===== src/rtl/axi_pkg.sv =====
// Shared AXI definitions: bus widths, response codes and burst encodings.
package axi_pkg;

   localparam int unsigned ID_W   = 8;
   localparam int unsigned ADDR_W = 32;
   localparam int unsigned DATA_W = 32;
   localparam int unsigned STRB_W = DATA_W / 8;

   localparam logic [1:0] RESP_OKAY   = 2'b00;
   localparam logic [1:0] RESP_SLVERR = 2'b10;

   localparam logic [1:0] BURST_FIXED = 2'b00;
   localparam logic [1:0] BURST_INCR  = 2'b01;
   localparam logic [1:0] BURST_WRAP  = 2'b10;

endpackage


===== src/rtl/axi_sram_slave.sv =====
// Single-outstanding AXI slave bridging INCR bursts onto a single-port SRAM macro
// with active-low strobes and one-cycle read latency.
module axi_sram_slave
   import axi_pkg::*;
#(
   parameter int unsigned SRAM_AW = 14
) (
   input  logic              ACLK,
   input  logic              ARESETn,
   input  logic [ID_W-1:0]   ARID,
   input  logic [ADDR_W-1:0] ARADDR,
   input  logic [3:0]        ARLEN,
   input  logic [2:0]        ARSIZE,
   input  logic [1:0]        ARBURST,
   input  logic              ARVALID,
   output logic              ARREADY,
   output logic [ID_W-1:0]   RID,
   output logic [DATA_W-1:0] RDATA,
   output logic [1:0]        RRESP,
   output logic              RLAST,
   output logic              RVALID,
   input  logic              RREADY,
   input  logic [ID_W-1:0]   AWID,
   input  logic [ADDR_W-1:0] AWADDR,
   input  logic [3:0]        AWLEN,
   input  logic [2:0]        AWSIZE,
   input  logic [1:0]        AWBURST,
   input  logic              AWVALID,
   output logic              AWREADY,
   input  logic [DATA_W-1:0] WDATA,
   input  logic [STRB_W-1:0] WSTRB,
   input  logic              WLAST,
   input  logic              WVALID,
   output logic              WREADY,
   output logic [ID_W-1:0]   BID,
   output logic [1:0]        BRESP,
   output logic              BVALID,
   input  logic              BREADY,
   output logic              CEB,
   output logic              WEB,
   output logic [DATA_W-1:0] BWEB,
   output logic [SRAM_AW-1:0] A,
   output logic [DATA_W-1:0] DI,
   input  logic [DATA_W-1:0] DO
);

   typedef enum logic [1:0] {IDLE, READ, WRITE, WRESP} state_t;

   state_t               state;
   logic                 last_wr;
   logic [3:0]           len;
   logic [SRAM_AW-1:0]   addr;
   logic [4:0]           cnt;
   logic [3:0]           load_cnt;
   logic                 pend;
   logic                 skid_v;
   logic [DATA_W-1:0]    skid;

   logic                 tie;
   logic                 ar_go;
   logic                 aw_go;
   logic                 consume;
   logic [1:0]           occ;
   logic                 rd_issue;
   logic                 wr_beat;
   logic                 wr_end;
   logic                 unused_in;

   // Burst type and size are ignored: every burst is a 32-bit INCR burst.
   assign unused_in = ^{ARADDR[ADDR_W-1:SRAM_AW+2], ARADDR[1:0], ARSIZE, ARBURST,
                        AWADDR[ADDR_W-1:SRAM_AW+2], AWADDR[1:0], AWSIZE, AWBURST};

   // Handshake arbitration and the SRAM strobes are combinational on the current beat.
   always_comb begin
      tie      = ARVALID && AWVALID;
      ARREADY  = (state == IDLE) && !(tie && !last_wr);
      AWREADY  = (state == IDLE) && !(tie && last_wr);
      ar_go    = ARVALID && ARREADY;
      aw_go    = AWVALID && AWREADY;
      consume  = RVALID && RREADY;
      // Words committed to the output path: holding reg, skid and one in flight.
      occ      = 2'(RVALID) + 2'(skid_v) + 2'(pend);
      rd_issue = (state == READ) && (cnt <= {1'b0, len}) && ((occ - 2'(consume)) < 2'd2);
      wr_beat  = (state == WRITE) && WVALID && WREADY;
      wr_end   = wr_beat && (WLAST || (cnt == {1'b0, len}));
      CEB      = !(rd_issue || wr_beat);
      WEB      = !wr_beat;
      A        = addr;
      DI       = WDATA;
      BWEB     = '1;
      if (wr_beat) begin
         for (int k = 0; k < int'(STRB_W); k++) begin
            BWEB[8*k +: 8] = {8{~WSTRB[k]}};
         end
      end
   end

   always_ff @(posedge ACLK or negedge ARESETn) begin
      if (!ARESETn) begin
         state    <= IDLE;
         last_wr  <= 1'b0;
         len      <= '0;
         addr     <= '0;
         cnt      <= '0;
         load_cnt <= '0;
         pend     <= 1'b0;
         skid_v   <= 1'b0;
         skid     <= '0;
         RID      <= '0;
         RDATA    <= '0;
         RRESP    <= RESP_OKAY;
         RLAST    <= 1'b0;
         RVALID   <= 1'b0;
         WREADY   <= 1'b0;
         BID      <= '0;
         BRESP    <= RESP_OKAY;
         BVALID   <= 1'b0;
      end else begin
         case (state)
            IDLE: begin
               cnt      <= '0;
               load_cnt <= '0;
               pend     <= 1'b0;
               skid_v   <= 1'b0;
               if (aw_go) begin
                  BID     <= AWID;
                  addr    <= AWADDR[SRAM_AW+1:2];
                  len     <= AWLEN;
                  last_wr <= 1'b1;
                  WREADY  <= 1'b1;
                  state   <= WRITE;
               end else if (ar_go) begin
                  RID     <= ARID;
                  addr    <= ARADDR[SRAM_AW+1:2];
                  len     <= ARLEN;
                  last_wr <= 1'b0;
                  state   <= READ;
               end
            end
            READ: begin
               pend <= rd_issue;
               if (rd_issue) begin
                  addr <= addr + SRAM_AW'(1);
                  cnt  <= cnt + 5'd1;
               end
               // The skid holds a word that lands while the output register is stalled.
               if (!RVALID || consume) begin
                  if (skid_v || pend) begin
                     RDATA    <= skid_v ? skid : DO;
                     RRESP    <= RESP_OKAY;
                     RVALID   <= 1'b1;
                     RLAST    <= (load_cnt == len);
                     load_cnt <= load_cnt + 4'd1;
                     skid_v   <= skid_v && pend;
                     if (skid_v && pend) begin
                        skid <= DO;
                     end
                  end else begin
                     RVALID <= 1'b0;
                  end
               end else if (pend) begin
                  skid   <= DO;
                  skid_v <= 1'b1;
               end
               if (consume && RLAST) begin
                  RVALID <= 1'b0;
                  RLAST  <= 1'b0;
                  pend   <= 1'b0;
                  skid_v <= 1'b0;
                  state  <= IDLE;
               end
            end
            WRITE: begin
               if (wr_beat) begin
                  addr <= addr + SRAM_AW'(1);
                  cnt  <= cnt + 5'd1;
               end
               if (wr_end) begin
                  BRESP  <= (WLAST && (cnt == {1'b0, len})) ? RESP_OKAY : RESP_SLVERR;
                  WREADY <= 1'b0;
                  BVALID <= 1'b1;
                  state  <= WRESP;
               end
            end
            WRESP: begin
               if (BREADY) begin
                  BVALID <= 1'b0;
                  state  <= IDLE;
               end
            end
            default: state <= IDLE;
         endcase
      end
   end

endmodule

===== config.mk =====
export PLATFORM = asap7
export DESIGN_NAME = axi_sram_slave
export DESIGN_NICKNAME = d
export VERILOG_FILES = /design/src/rtl/axi_pkg.sv /design/src/rtl/axi_sram_slave.sv
export SDC_FILE = /design/constraint.sdc
export NUM_CORES = 1
export LEC_CHECK = 0
export ABC_AREA = 1
export BUFFER_PORTS_ARGS = -buffer_cell BUFx3_ASAP7_75t_R
export CORE_MARGIN = 1
export CORE_UTILIZATION = 55
export CORNER = WC
export DETAILED_ROUTE_END_ITERATION = 7
export GPL_ROUTABILITY_DRIVEN = 1
export PLACE_DENSITY = 0.88
export REMOVE_ABC_BUFFERS = 1
export SLEW_MARGIN = 0
export SYNTH_ARGS = -nofsm -noshare
export SYNTH_HDL_FRONTEND = slang
export SYNTH_SLANG_ARGS = --single-unit

===== constraint.sdc =====
# times in ps, capacitances in fF
create_clock -name ACLK -period 760 [get_ports ACLK]
set_input_delay 114 -clock ACLK [delete_from_list [all_inputs] [get_ports ACLK]]
set_output_delay 114 -clock ACLK [all_outputs]
set_load 2 [all_outputs]

==> metrics.md, run 1 <==
| Metric | Value |
|---|---|
| Status | finished, final reports clean |
| Pre-Repair DR Iteration Count | 4 |
| Seq cells post-synth | around 120 |
| Clk buf depth | 2 |
| RSZ-0062 raised after global routing | false |
| Most common cell after layout, fill and taps aside | BUFx3 |
| Num CTS Buffers | 17 |
| Most frequent cells in the layout | BUFx3, NOR2x1, AO21x1, DFFASRHQNx1, TIEHIx1 |
| Final Max Tran Viols | 0 |
| Worst-path clk slew | ~22 ps |
| DP Area | 120.5 sq um |
| Diodes inserted | 0 |
| Total setup buffers inserted after CTS | 0 |
| Input/output buffers | 198 |
| Synth top area share | 43.53% |
| Crit path arrival time | 557 ps |
| Util after Layout | 68.61% |
| Max_slew headroom | 25.16% |
| Die X | 15.61 um |
| Sequential fraction of the synthesis area | between 40% and 50% |
| Place WS | 113.8 ps |
| Critical path class | flop to primary output |
| Required @ worst endpoint | roughly 650 ps |
| 1st-iter DRT viols | 145 |
| Netlist cell types | 33 |
| Pwr dens | 7482 nW/um^2 |
| Mapped Cells | slightly below 800 |
| Top Ports | 312 |
| Crit-path max FO | 6 |
| Max Clk Rate | 1.491 GHz |
| Synth warn | 1 |
| Worst hold path type | input port to flop |
| Post-Layout Inst Area | 125.5 sq um |
| Post-CTS sizing | 0 |
| Starting Density | 55.68% |
| Cts hold-fix bufs | 0 |
| Die area | 243.7 sq um |
| Total of max-cap violations | 0 |
| Total wire length | 2179 um |
| Layout cell share with drive strength beyond 1 | 28.86% |
| R2R depth | 10 |
| Synthesized area | 101.9 sq um |
| LEAKAGE | 1244 nW |
| VDD IR max | 2.561 mV |
| Die Ht | approximately 16 um |
| Post-DP HPWL | 1684 um |
| # rows | 50 |
| Total Neg Setup Slack | 0 ps |
| Final worst slack | 89.43 ps |
| Total global routing overflow | 0 |
| Setup Skew | approximately 8.7 ps |
| Mean routed wirelength per cell | 1.906 um |
| Worst-Skew Late Latency | ~120 ps |
| Period utilization | roughly nine tenths |
| Avg Cell Area, Syn | 0.1301 sq um |
| Gpl congestion | roughly 0.55 |
| WHS | 20.16 ps |
| Area Overhead vs Synth | 23.21% |
| Period minus WS final | 670.6 ps |
| Final std cells w/o fill | ~1100 |
| GRT Total Usage | 10.90% |
| Largest net degree at the start of global routing | 79 |
| # clock sinks | 117 |
| Most area-consuming cells after synthesis | DFFASRHQNx1, NOR2x1, AO21x1 |
| Hold Path Cell Cnt | 2 |
| Vias in the first global route | roughly 6700 |
| Via count | 7314 |
| Antenna Nets Post-Route | 0 |
| # setup viols final | 0 |
| Final hold vios | 0 |
| Dpl cells | 1111 |
| Final #Nets | 1204 |
| Power, Total | roughly 940 uW |
| Placeable Area | 183.0 sq um |
| CTS root buf | BUFx4 |
| Worst slew pin tran | 239.5 ps |
| CP Launch Type | flop |
| Vias per cell | 6.399 |
| CP Capture Type | primary output |
| CTS tree | built |
| First-pass GRT wire length | 3416 um |
| DRC | 0 |
| H-tree Lvls | 4 |
| Yosys top cell by area | DFFASRHQNx1 |
[power by group]
part | switching (mW) | total [mW] | internal [mW]
combinational | 0.253 | 0.481 | 0.227
sequential | 0.0603 | 0.305 | 0.244
clock | 0.0612 | 0.154 | 0.0923
[layout make-up]
class | count | area (sq um)
clock buffers | 22 | 4.141
clock inverters | 10 | 0.8748
fillers | 957 | 57.45
inverters | 112 | 5.045
multi-input cells | 454 | 44.66
flip-flops and latches | 117 | 44.35
well taps | 100 | 2.916
tie cells | 120 | 5.249
repair buffers | 208 | 18.30
[cells by family after synthesis]
logic type,after synthesis,synth area share [%]
compound gates,207,20.66
buf+inv,210,12.55
other cells,2,0.08586
xor+xnor,9,1.417
simple gates,238,21.75
flops,117,43.53
[path summary, 6_finish.rpt]
| check | from | end | slack [ps] |
|---|---|---|---|
| max | state[1]$_DFFE_PN0P_ | CEB | 89 |
| max in group asynchronous | ARESETn | RDATA[2]$_DFFE_PN0P_ | 517 |
| min reg2reg | cnt[4]$_DFFE_PN0P_ | cnt[4]$_DFFE_PN0P_ | 93 |
| max reg2reg | state[1]$_DFFE_PN0P_ | A[13]$_DFFE_PN0P_ | 108 |
| min | AWID[1] | BID[1]$_DFFE_PN0P_ | 20 |
| min in group asynchronous | ARESETn | RDATA[19]$_DFFE_PN0P_ | 32 |
[flip-flops by register name (all words and copies together), names as in the netlist, 2 cells and up]
register,cells
RID,8
skid,32
load_cnt,4
BID,8
len,4
cnt,5
A,14
RDATA,32
state,2
[worst max-delay path, stage by stage, from the launching register on]
cell and delay, ps:
DFFASRHQNx1 125, INVx2 41, NOR2x1 58, INVx2 36, AOI21x1 34, INVx1 22
AOI21x1 32, NOR2x1 39, BUFx3 46
[synth_stat cells (all sizes together)]
master	number
NOR2	148
AO21	128
DFFASRHQN	117
INV	112
BUF	98
NAND2	49
OAI21	31
AOI21	18
AND2	14
OA21	12
OR3	12
XOR2	9
AND3	7
AOI221	6
AOI22	6
AO22	4
NAND3	4
NOR3	2
OR4	2
AO32	1
OAI22	1
TIEHI	1
TIELO	1
[per-layer routing]
metal	up-vias	global-route usage, %	part of all wire (%)	wire, um
M3	553	18.60	42	907
M6	6	3.059	2.8	60
M4	150	7.213	17	371
M5	38	3.666	5.0	110
M2	3784	23.26	33	728
M1	2783	-	-	-
M7	-	0	0	0
No activity file was read; power rests on OpenSTA's default activity.
==> inputs of run 2 (changes only) <==
--- a/config.mk
+++ b/config.mk
@@ -8,11 +8,11 @@
 export ABC_AREA = 1
 export BUFFER_PORTS_ARGS = -buffer_cell BUFx3_ASAP7_75t_R
 export CORE_MARGIN = 1
-export CORE_UTILIZATION = 55
+export CORE_UTILIZATION = 46
 export CORNER = WC
 export DETAILED_ROUTE_END_ITERATION = 7
 export GPL_ROUTABILITY_DRIVEN = 1
-export PLACE_DENSITY = 0.88
+export PLACE_DENSITY = 0.79
 export REMOVE_ABC_BUFFERS = 1
 export SLEW_MARGIN = 0
 export SYNTH_ARGS = -nofsm -noshare
==> constraint.sdc (replaced) <==
# times in ps, capacitances in fF
create_clock -name ACLK -period 610 [get_ports ACLK]
set_input_delay 91.5 -clock ACLK [delete_from_list [all_inputs] [get_ports ACLK]]
set_output_delay 91.5 -clock ACLK [all_outputs]
set_load 2 [all_outputs]
==> run 2 against run 1 <==
Non-clock buffer count rose by 63. Sequential share of layout area fell by 1.6 points. Largest power group unchanged. Register-to-register slack got worse by 71 ps. Cell count rose by 6.2%.
==> metrics.md, run 2 (synthesized netlist as in run 1, its figures left out) <==
| Metric | Value |
|---|---|
| Pre-Repair DR Iteration Count | 4 (unchanged) |
| Clk buf depth | 2 (unchanged) |
| LEAKAGE | 1327 nW (+6.7%) |
| # setup viols final | 0 (unchanged) |
| Total wire length | 2282 um (+4.7%) |
| Total of max-cap violations | 0 (unchanged) |
| Input/output buffers | 198 (unchanged) |
| DP Area | 121.6 sq um (+0.93%) |
| Via count | 7571 (+3.5%) |
| Worst hold path type | input port to flop |
| Final #Nets | 1267 (+5.2%) |
| RSZ-0062 raised after global routing | false |
| Total Neg Setup Slack | 0 ps (unchanged) |
| H-tree Lvls | 4 (unchanged) |
| Period minus WS final | slightly below 600 ps |
| Crit path arrival time | 500 ps (-57 ps) |
| Die X | 16.88 um (+8.1%) |
| Starting Density | 47.06% (-8.6 points) |
| Dpl cells | 1127 (+1.4%) |
| Vias in the first global route | 7136 (+5.8%) |
| First-pass GRT wire length | 3528 um (+3.3%) |
| DRC | 0 (unchanged) |
| Post-DP HPWL | 1741 um (+3.4%) |
| M2 Wirelength | 788 um (+8.2%) |
| Max Clk Rate | approximately 1.7 GHz |
| Max_slew headroom | 27.44% (+2.3 points) |
| 1st-iter DRT viols | 144 (-0.69%) |
| Worst slew pin tran | 232.2 ps (-7.310 ps) |
| Power, Total | 1.195 mW (+27%) |
| CTS root buf | BUFx4 |
| Worst-Skew Late Latency | 122 ps (about the same) |
| # clock sinks | 117 (unchanged) |
| M3 routed WL | 975 um (+7.5%) |
| WL M4 | 346 um (-6.7%) |
| GRT Total Usage | 9.688% (-1.2 points) |
| Crit-path max FO | 8 (+2) |
| Required @ worst endpoint | 519 ps (-128 ps) |
| Worst-path clk slew | 22 ps (about the same) |
| Antenna Nets Post-Route | 0 (unchanged) |
| CP Capture Type | primary output |
| Final hold vios | 0 (unchanged) |
| Critical path class | flop to primary output |
| Setup Skew | 8.579 ps (-0.1418 ps) |
| Gpl congestion | 0.5441 (-0.58%) |
| Most common cell after layout, fill and taps aside | BUFx3 |
| Pwr dens | 9085 nW/um^2 (+21%) |
| CTS tree | built |
| # rows | 54 (+8.0%) |
| Most frequent cells in the layout | BUFx3, NOR2x1, AO21x1, DFFASRHQNx1, TIEHIx1 |
| Die area | 285.0 sq um (+17%) |
| Final Max Tran Viols | 0 (unchanged) |
| VDD IR max | 3.161 mV (+23%) |
| Diodes inserted | 0 (unchanged) |
| WHS | 3.110 ps (-17.05 ps) |
| Final std cells w/o fill | 1214 (+6.2%) |
| Status | finished, final reports clean |
| Total global routing overflow | 0 (unchanged) |
| Largest net degree at the start of global routing | 68 (-14%) |
| Post-Layout Inst Area | 131.5 sq um (+4.8%) |
| Vias per cell | 6.236 (-2.5%) |
| Layout cell share with drive strength beyond 1 | 33.45% (+4.6 points) |
| CP Launch Type | flop |
| Placeable Area | 216.5 sq um (+18%) |
| Num CTS Buffers | 17 (unchanged) |
| Top Ports | 312 (unchanged) |
| Die Ht | 16.88 um (+8.1%) |
| Area Overhead vs Synth | 29.11% |
| Period utilization | a little over nine tenths |
| Mean routed wirelength per cell | 1.880 um (-1.4%) |
==> run 2: worst paths after layout <==
check,from,endpoint,slack [ps],depth (start not counted)
worst max-delay path,state[0]$_DFFE_PN0P_,BWEB[26],19,7
worst min-delay path,AWLEN[3],len[3]$_DFFE_PN0P_,3,3
worst max register to register,state[1]$_DFFE_PN0P_,A[13]$_DFFE_PN0P_,37,11
worst min register to register,cnt[4]$_DFFE_PN0P_,cnt[4]$_DFFE_PN0P_,93,1
max in group asynchronous,ARESETn,BID[7]$_DFFE_PN0P_,421,3
min in group asynchronous,ARESETn,RDATA[8]$_DFFE_PN0P_,19,2
==> run 2: per-stage QoR <==
step | utilization, % | setup slack, ps
2_1_floorplan | - | -386.0
3_3_place_gp | 56.18 | 47.25
3_5_place_dp | 56.18 | 41.30
4_1_cts | 60.36 | -8.063
5_1_grt | 60.75 | 0.9810
6_report | 60.75 | 18.70
==> run 2: power by group <==
| group | switching, mW | internal (mW) | total [mW] |
|---|---|---|---|
| Clock | 0.0816 | 0.115 | 0.196 |
| Sequential | 0.0699 | 0.304 | 0.374 |
| Combinational | 0.327 | 0.296 | 0.625 |
==> run 2: what timing repair did <==
action / 4_1_cts / 5_1_grt
gates resized for setup: 1 / 7
endpoints found under the setup margin: 33 / 33
hold buffers: 47 / 6
hold endpoints to repair: 46 / 6
setup buffers: 1 / 1
==> run 2: cell type report <==
cell class	count	area (sq um)
clock buffers	20	3.980
clock inverters	12	1.516
fillers	1165	84.97
inverters	112	5.045
multi-input cells	454	45.01
flip-flops and latches	117	44.35
well taps	108	3.149
tie cells	120	5.249
repair buffers	271	23.24
==> run 2: worst max-delay path: stages (launching register included) <==
cell and delay, ps:
DFFASRHQNx1 91, BUFx2 50, INVx2 29, NOR2x1 29, AND3x1 54, BUFx4f 50
NAND2x2 32, BUFx3 39
==> run 2: per-layer routing <==
metal  vias to the layer above  global-route usage (%)
M2                        3966                   20.59
M7                           -                       0
M4                         136                   6.403
M5                          46                   2.386
M6                           4                   3.100
M1                        2909                       -
M3                         510                   17.04
==> inputs of run 3 (changes only) <==
--- a/config.mk
+++ b/config.mk
@@ -14,6 +14,7 @@
 export GPL_ROUTABILITY_DRIVEN = 1
 export PLACE_DENSITY = 0.79
 export REMOVE_ABC_BUFFERS = 1
+export SETUP_SLACK_MARGIN = 30.0
 export SLEW_MARGIN = 0
 export SYNTH_ARGS = -nofsm -noshare
 export SYNTH_HDL_FRONTEND = slang
==> run 3 against run 2 <==
Clock power barely moved. Sequential cell count did not move. Die area did not move. Combinational power barely moved. Wire length did not move. Total power rose by 0.21%. Sequential share of layout area fell by 0.060 points. Fmax rose by 4.8%. First-iteration DRC count fell by 7.6%. Largest power group unchanged. Cell count rose by 0.16%. Critical path type unchanged. Largest cell class unchanged. Worst setup slack improved by 27 ps. Register-to-register slack improved by 22 ps.
==> metrics.md, run 3 (synthesized netlist as in run 1, its figures left out) <==
| Metric | Value |
|---|---|
| Status | finished, final reports clean |
| CTS root buf | BUFx4 |
| Worst-path clk slew | 22 ps (about the same) |
| GRT Total Usage | 9.717% (+0.029 points) |
| Pwr dens | 9089 nW/um^2 (about the same) |
| RSZ-0062 raised after global routing | true |
| H-tree Lvls | 4 (unchanged) |
| Worst slew pin tran | 228.0 ps (-4.211 ps) |
| Via count | 7566 (-0.066%) |
| Vias per cell | 6.222 (-0.23%) |
| # setup viols final | 0 (unchanged) |
| Vias in the first global route | 7163 (+0.38%) |
| Diodes inserted | 0 (unchanged) |
| M3 routed WL | 974 um (-0.10%) |
| Period utilization | 92.46% (-4.5 points) |
| M2 Wirelength | 792 um (+0.51%) |
| Setup Skew | 8.549 ps (-0.02975 ps) |
| Layout cell share with drive strength beyond 1 | 33.75% (+0.30 points) |
| DRC | 0 (unchanged) |
| # clock sinks | 117 (unchanged) |
| # rows | 54 (unchanged) |
| Top Ports | 312 (unchanged) |
| Worst-Skew Late Latency | 122 ps (about the same) |
| Num CTS Buffers | 17 (unchanged) |
| Final #Nets | 1269 (+0.16%) |
| LEAKAGE | 1333 nW (+0.47%) |
| Max Clk Rate | 1.773 GHz (+4.8%) |
| Final std cells w/o fill | 1216 (+0.16%) |
| Mean routed wirelength per cell | 1.877 um (-0.16%) |
| First-pass GRT wire length | 3541 um (+0.37%) |
| Critical path class | flop to primary output |
| 1st-iter DRT viols | 133 (-7.6%) |
| Total Neg Setup Slack | 0 ps (unchanged) |
| Final Max Tran Viols | 0 (unchanged) |
| Largest net degree at the start of global routing | 68 (unchanged) |
| Total of max-cap violations | 0 (unchanged) |
| Required @ worst endpoint | 519 ps (about the same) |
| Total wire length | 2282 um (unchanged) |
| Final hold vios | 0 (unchanged) |
| Placeable Area | 216.5 sq um (unchanged) |
| WHS | 3.280 ps (+0.1694 ps) |
| Max_slew headroom | 28.76% (+1.3 points) |
| Input/output buffers | 198 (unchanged) |
| Power, Total | 1.198 mW (+0.21%) |
| CP Launch Type | flop |
| Gpl congestion | 0.5441 (unchanged) |
| Crit path arrival time | 473 ps (-27 ps) |
| Post-DP HPWL | 1741 um (unchanged) |
| WL M4 | 342 um (-1.2%) |
| Worst hold path type | input port to flop |
| Area Overhead vs Synth | 29.34% |
| Clk buf depth | 2 (unchanged) |
| VDD IR max | 3.163 mV (about the same) |
| Util after Layout | 60.86% (+0.11 points) |
| Most frequent cells in the layout | BUFx3, NOR2x1, AO21x1, DFFASRHQNx1, TIEHIx1 |
| CP Capture Type | primary output |
| Die area | 285.0 sq um (unchanged) |
| Crit-path max FO | 8 (unchanged) |
| CTS tree | built |
| Dpl cells | 1127 (unchanged) |
| Period minus WS final | 564.0 ps (-27.26 ps) |
| Antenna Nets Post-Route | 0 (unchanged) |
| Starting Density | 47.06% (unchanged) |
| Die X | 16.88 um (unchanged) |
| Die Ht | 16.88 um (unchanged) |
| Pre-Repair DR Iteration Count | 4 (unchanged) |
| Total global routing overflow | 0 (unchanged) |
| Most common cell after layout, fill and taps aside | BUFx3 |
==> run 3: metrics by stage <==
step	setup slack, ps	cell area [sq um]
final	45.97	131.8
after global routing	24.16	131.8
after CTS	33.69	131.2
after detailed placement	41.30	121.6
after global placement	47.25	121.6
after floorplan	-386.0	99.30
==> run 3: timing repair <==
item / in CTS / in global routing
endpoints found under the setup margin: 33 / 4
endpoints found under the hold margin: 46 / 6
hold buffers: 47 / 6
setup buffers: 3 / 1
resized for setup: 11 / 2
==> run 3: path summary, 6_finish.rpt <==
| path | startpoint | endpoint | slack, ps | cells after the start |
|---|---|---|---|---|
| max | state[0]$_DFFE_PN0P_ | BWEB[30] | 46 | 7 |
| min | AWLEN[3] | len[3]$_DFFE_PN0P_ | 3 | 3 |
| max reg2reg | state[1]$_DFFE_PN0P_ | A[13]$_DFFE_PN0P_ | 59 | 11 |
| min reg2reg | cnt[4]$_DFFE_PN0P_ | cnt[4]$_DFFE_PN0P_ | 94 | 1 |
| max in group asynchronous | ARESETn | BID[7]$_DFFE_PN0P_ | 421 | 3 |
| min in group asynchronous | ARESETn | RDATA[8]$_DFFE_PN0P_ | 20 | 2 |
==> run 3: area by class of cell <==
class / count / area, sq um
clock buffers: 20 / 3.980
clock inverters: 12 / 1.516
fillers: 1164 / 84.74
inverters: 112 / 5.088
multi-input cells: 454 / 45.01
flip-flops and latches: 117 / 44.35
well taps: 108 / 3.149
tie cells: 120 / 5.249
repair buffers: 273 / 23.43
==> run 3: worst max-delay path, stage by stage (launching register included) <==
cell	delay, ps
DFFASRHQNx1	88
BUFx3	42
INVx2	25
NOR2x1	28
AND3x1	55
BUFx6f	44
NAND2x2	28
BUFx3	37
==> run 3: where the power goes <==
group          internal [mW]  leakage, nW  switching, mW  total [mW]
clock network          0.115          100         0.0816       0.196
logic                  0.298          958          0.328       0.627
registers              0.304          275         0.0698       0.374
==> run 3: metal layers <==
| metal | part of all wire, % | global-route usage, % |
|---|---|---|
| M2 | 35 | 20.68 |
| M3 | 43 | 17.13 |
| M4 | 15 | 6.361 |
| M5 | 4.1 | 2.372 |
| M6 | 3.4 | 3.100 |
| M7 | 0 | 0 |
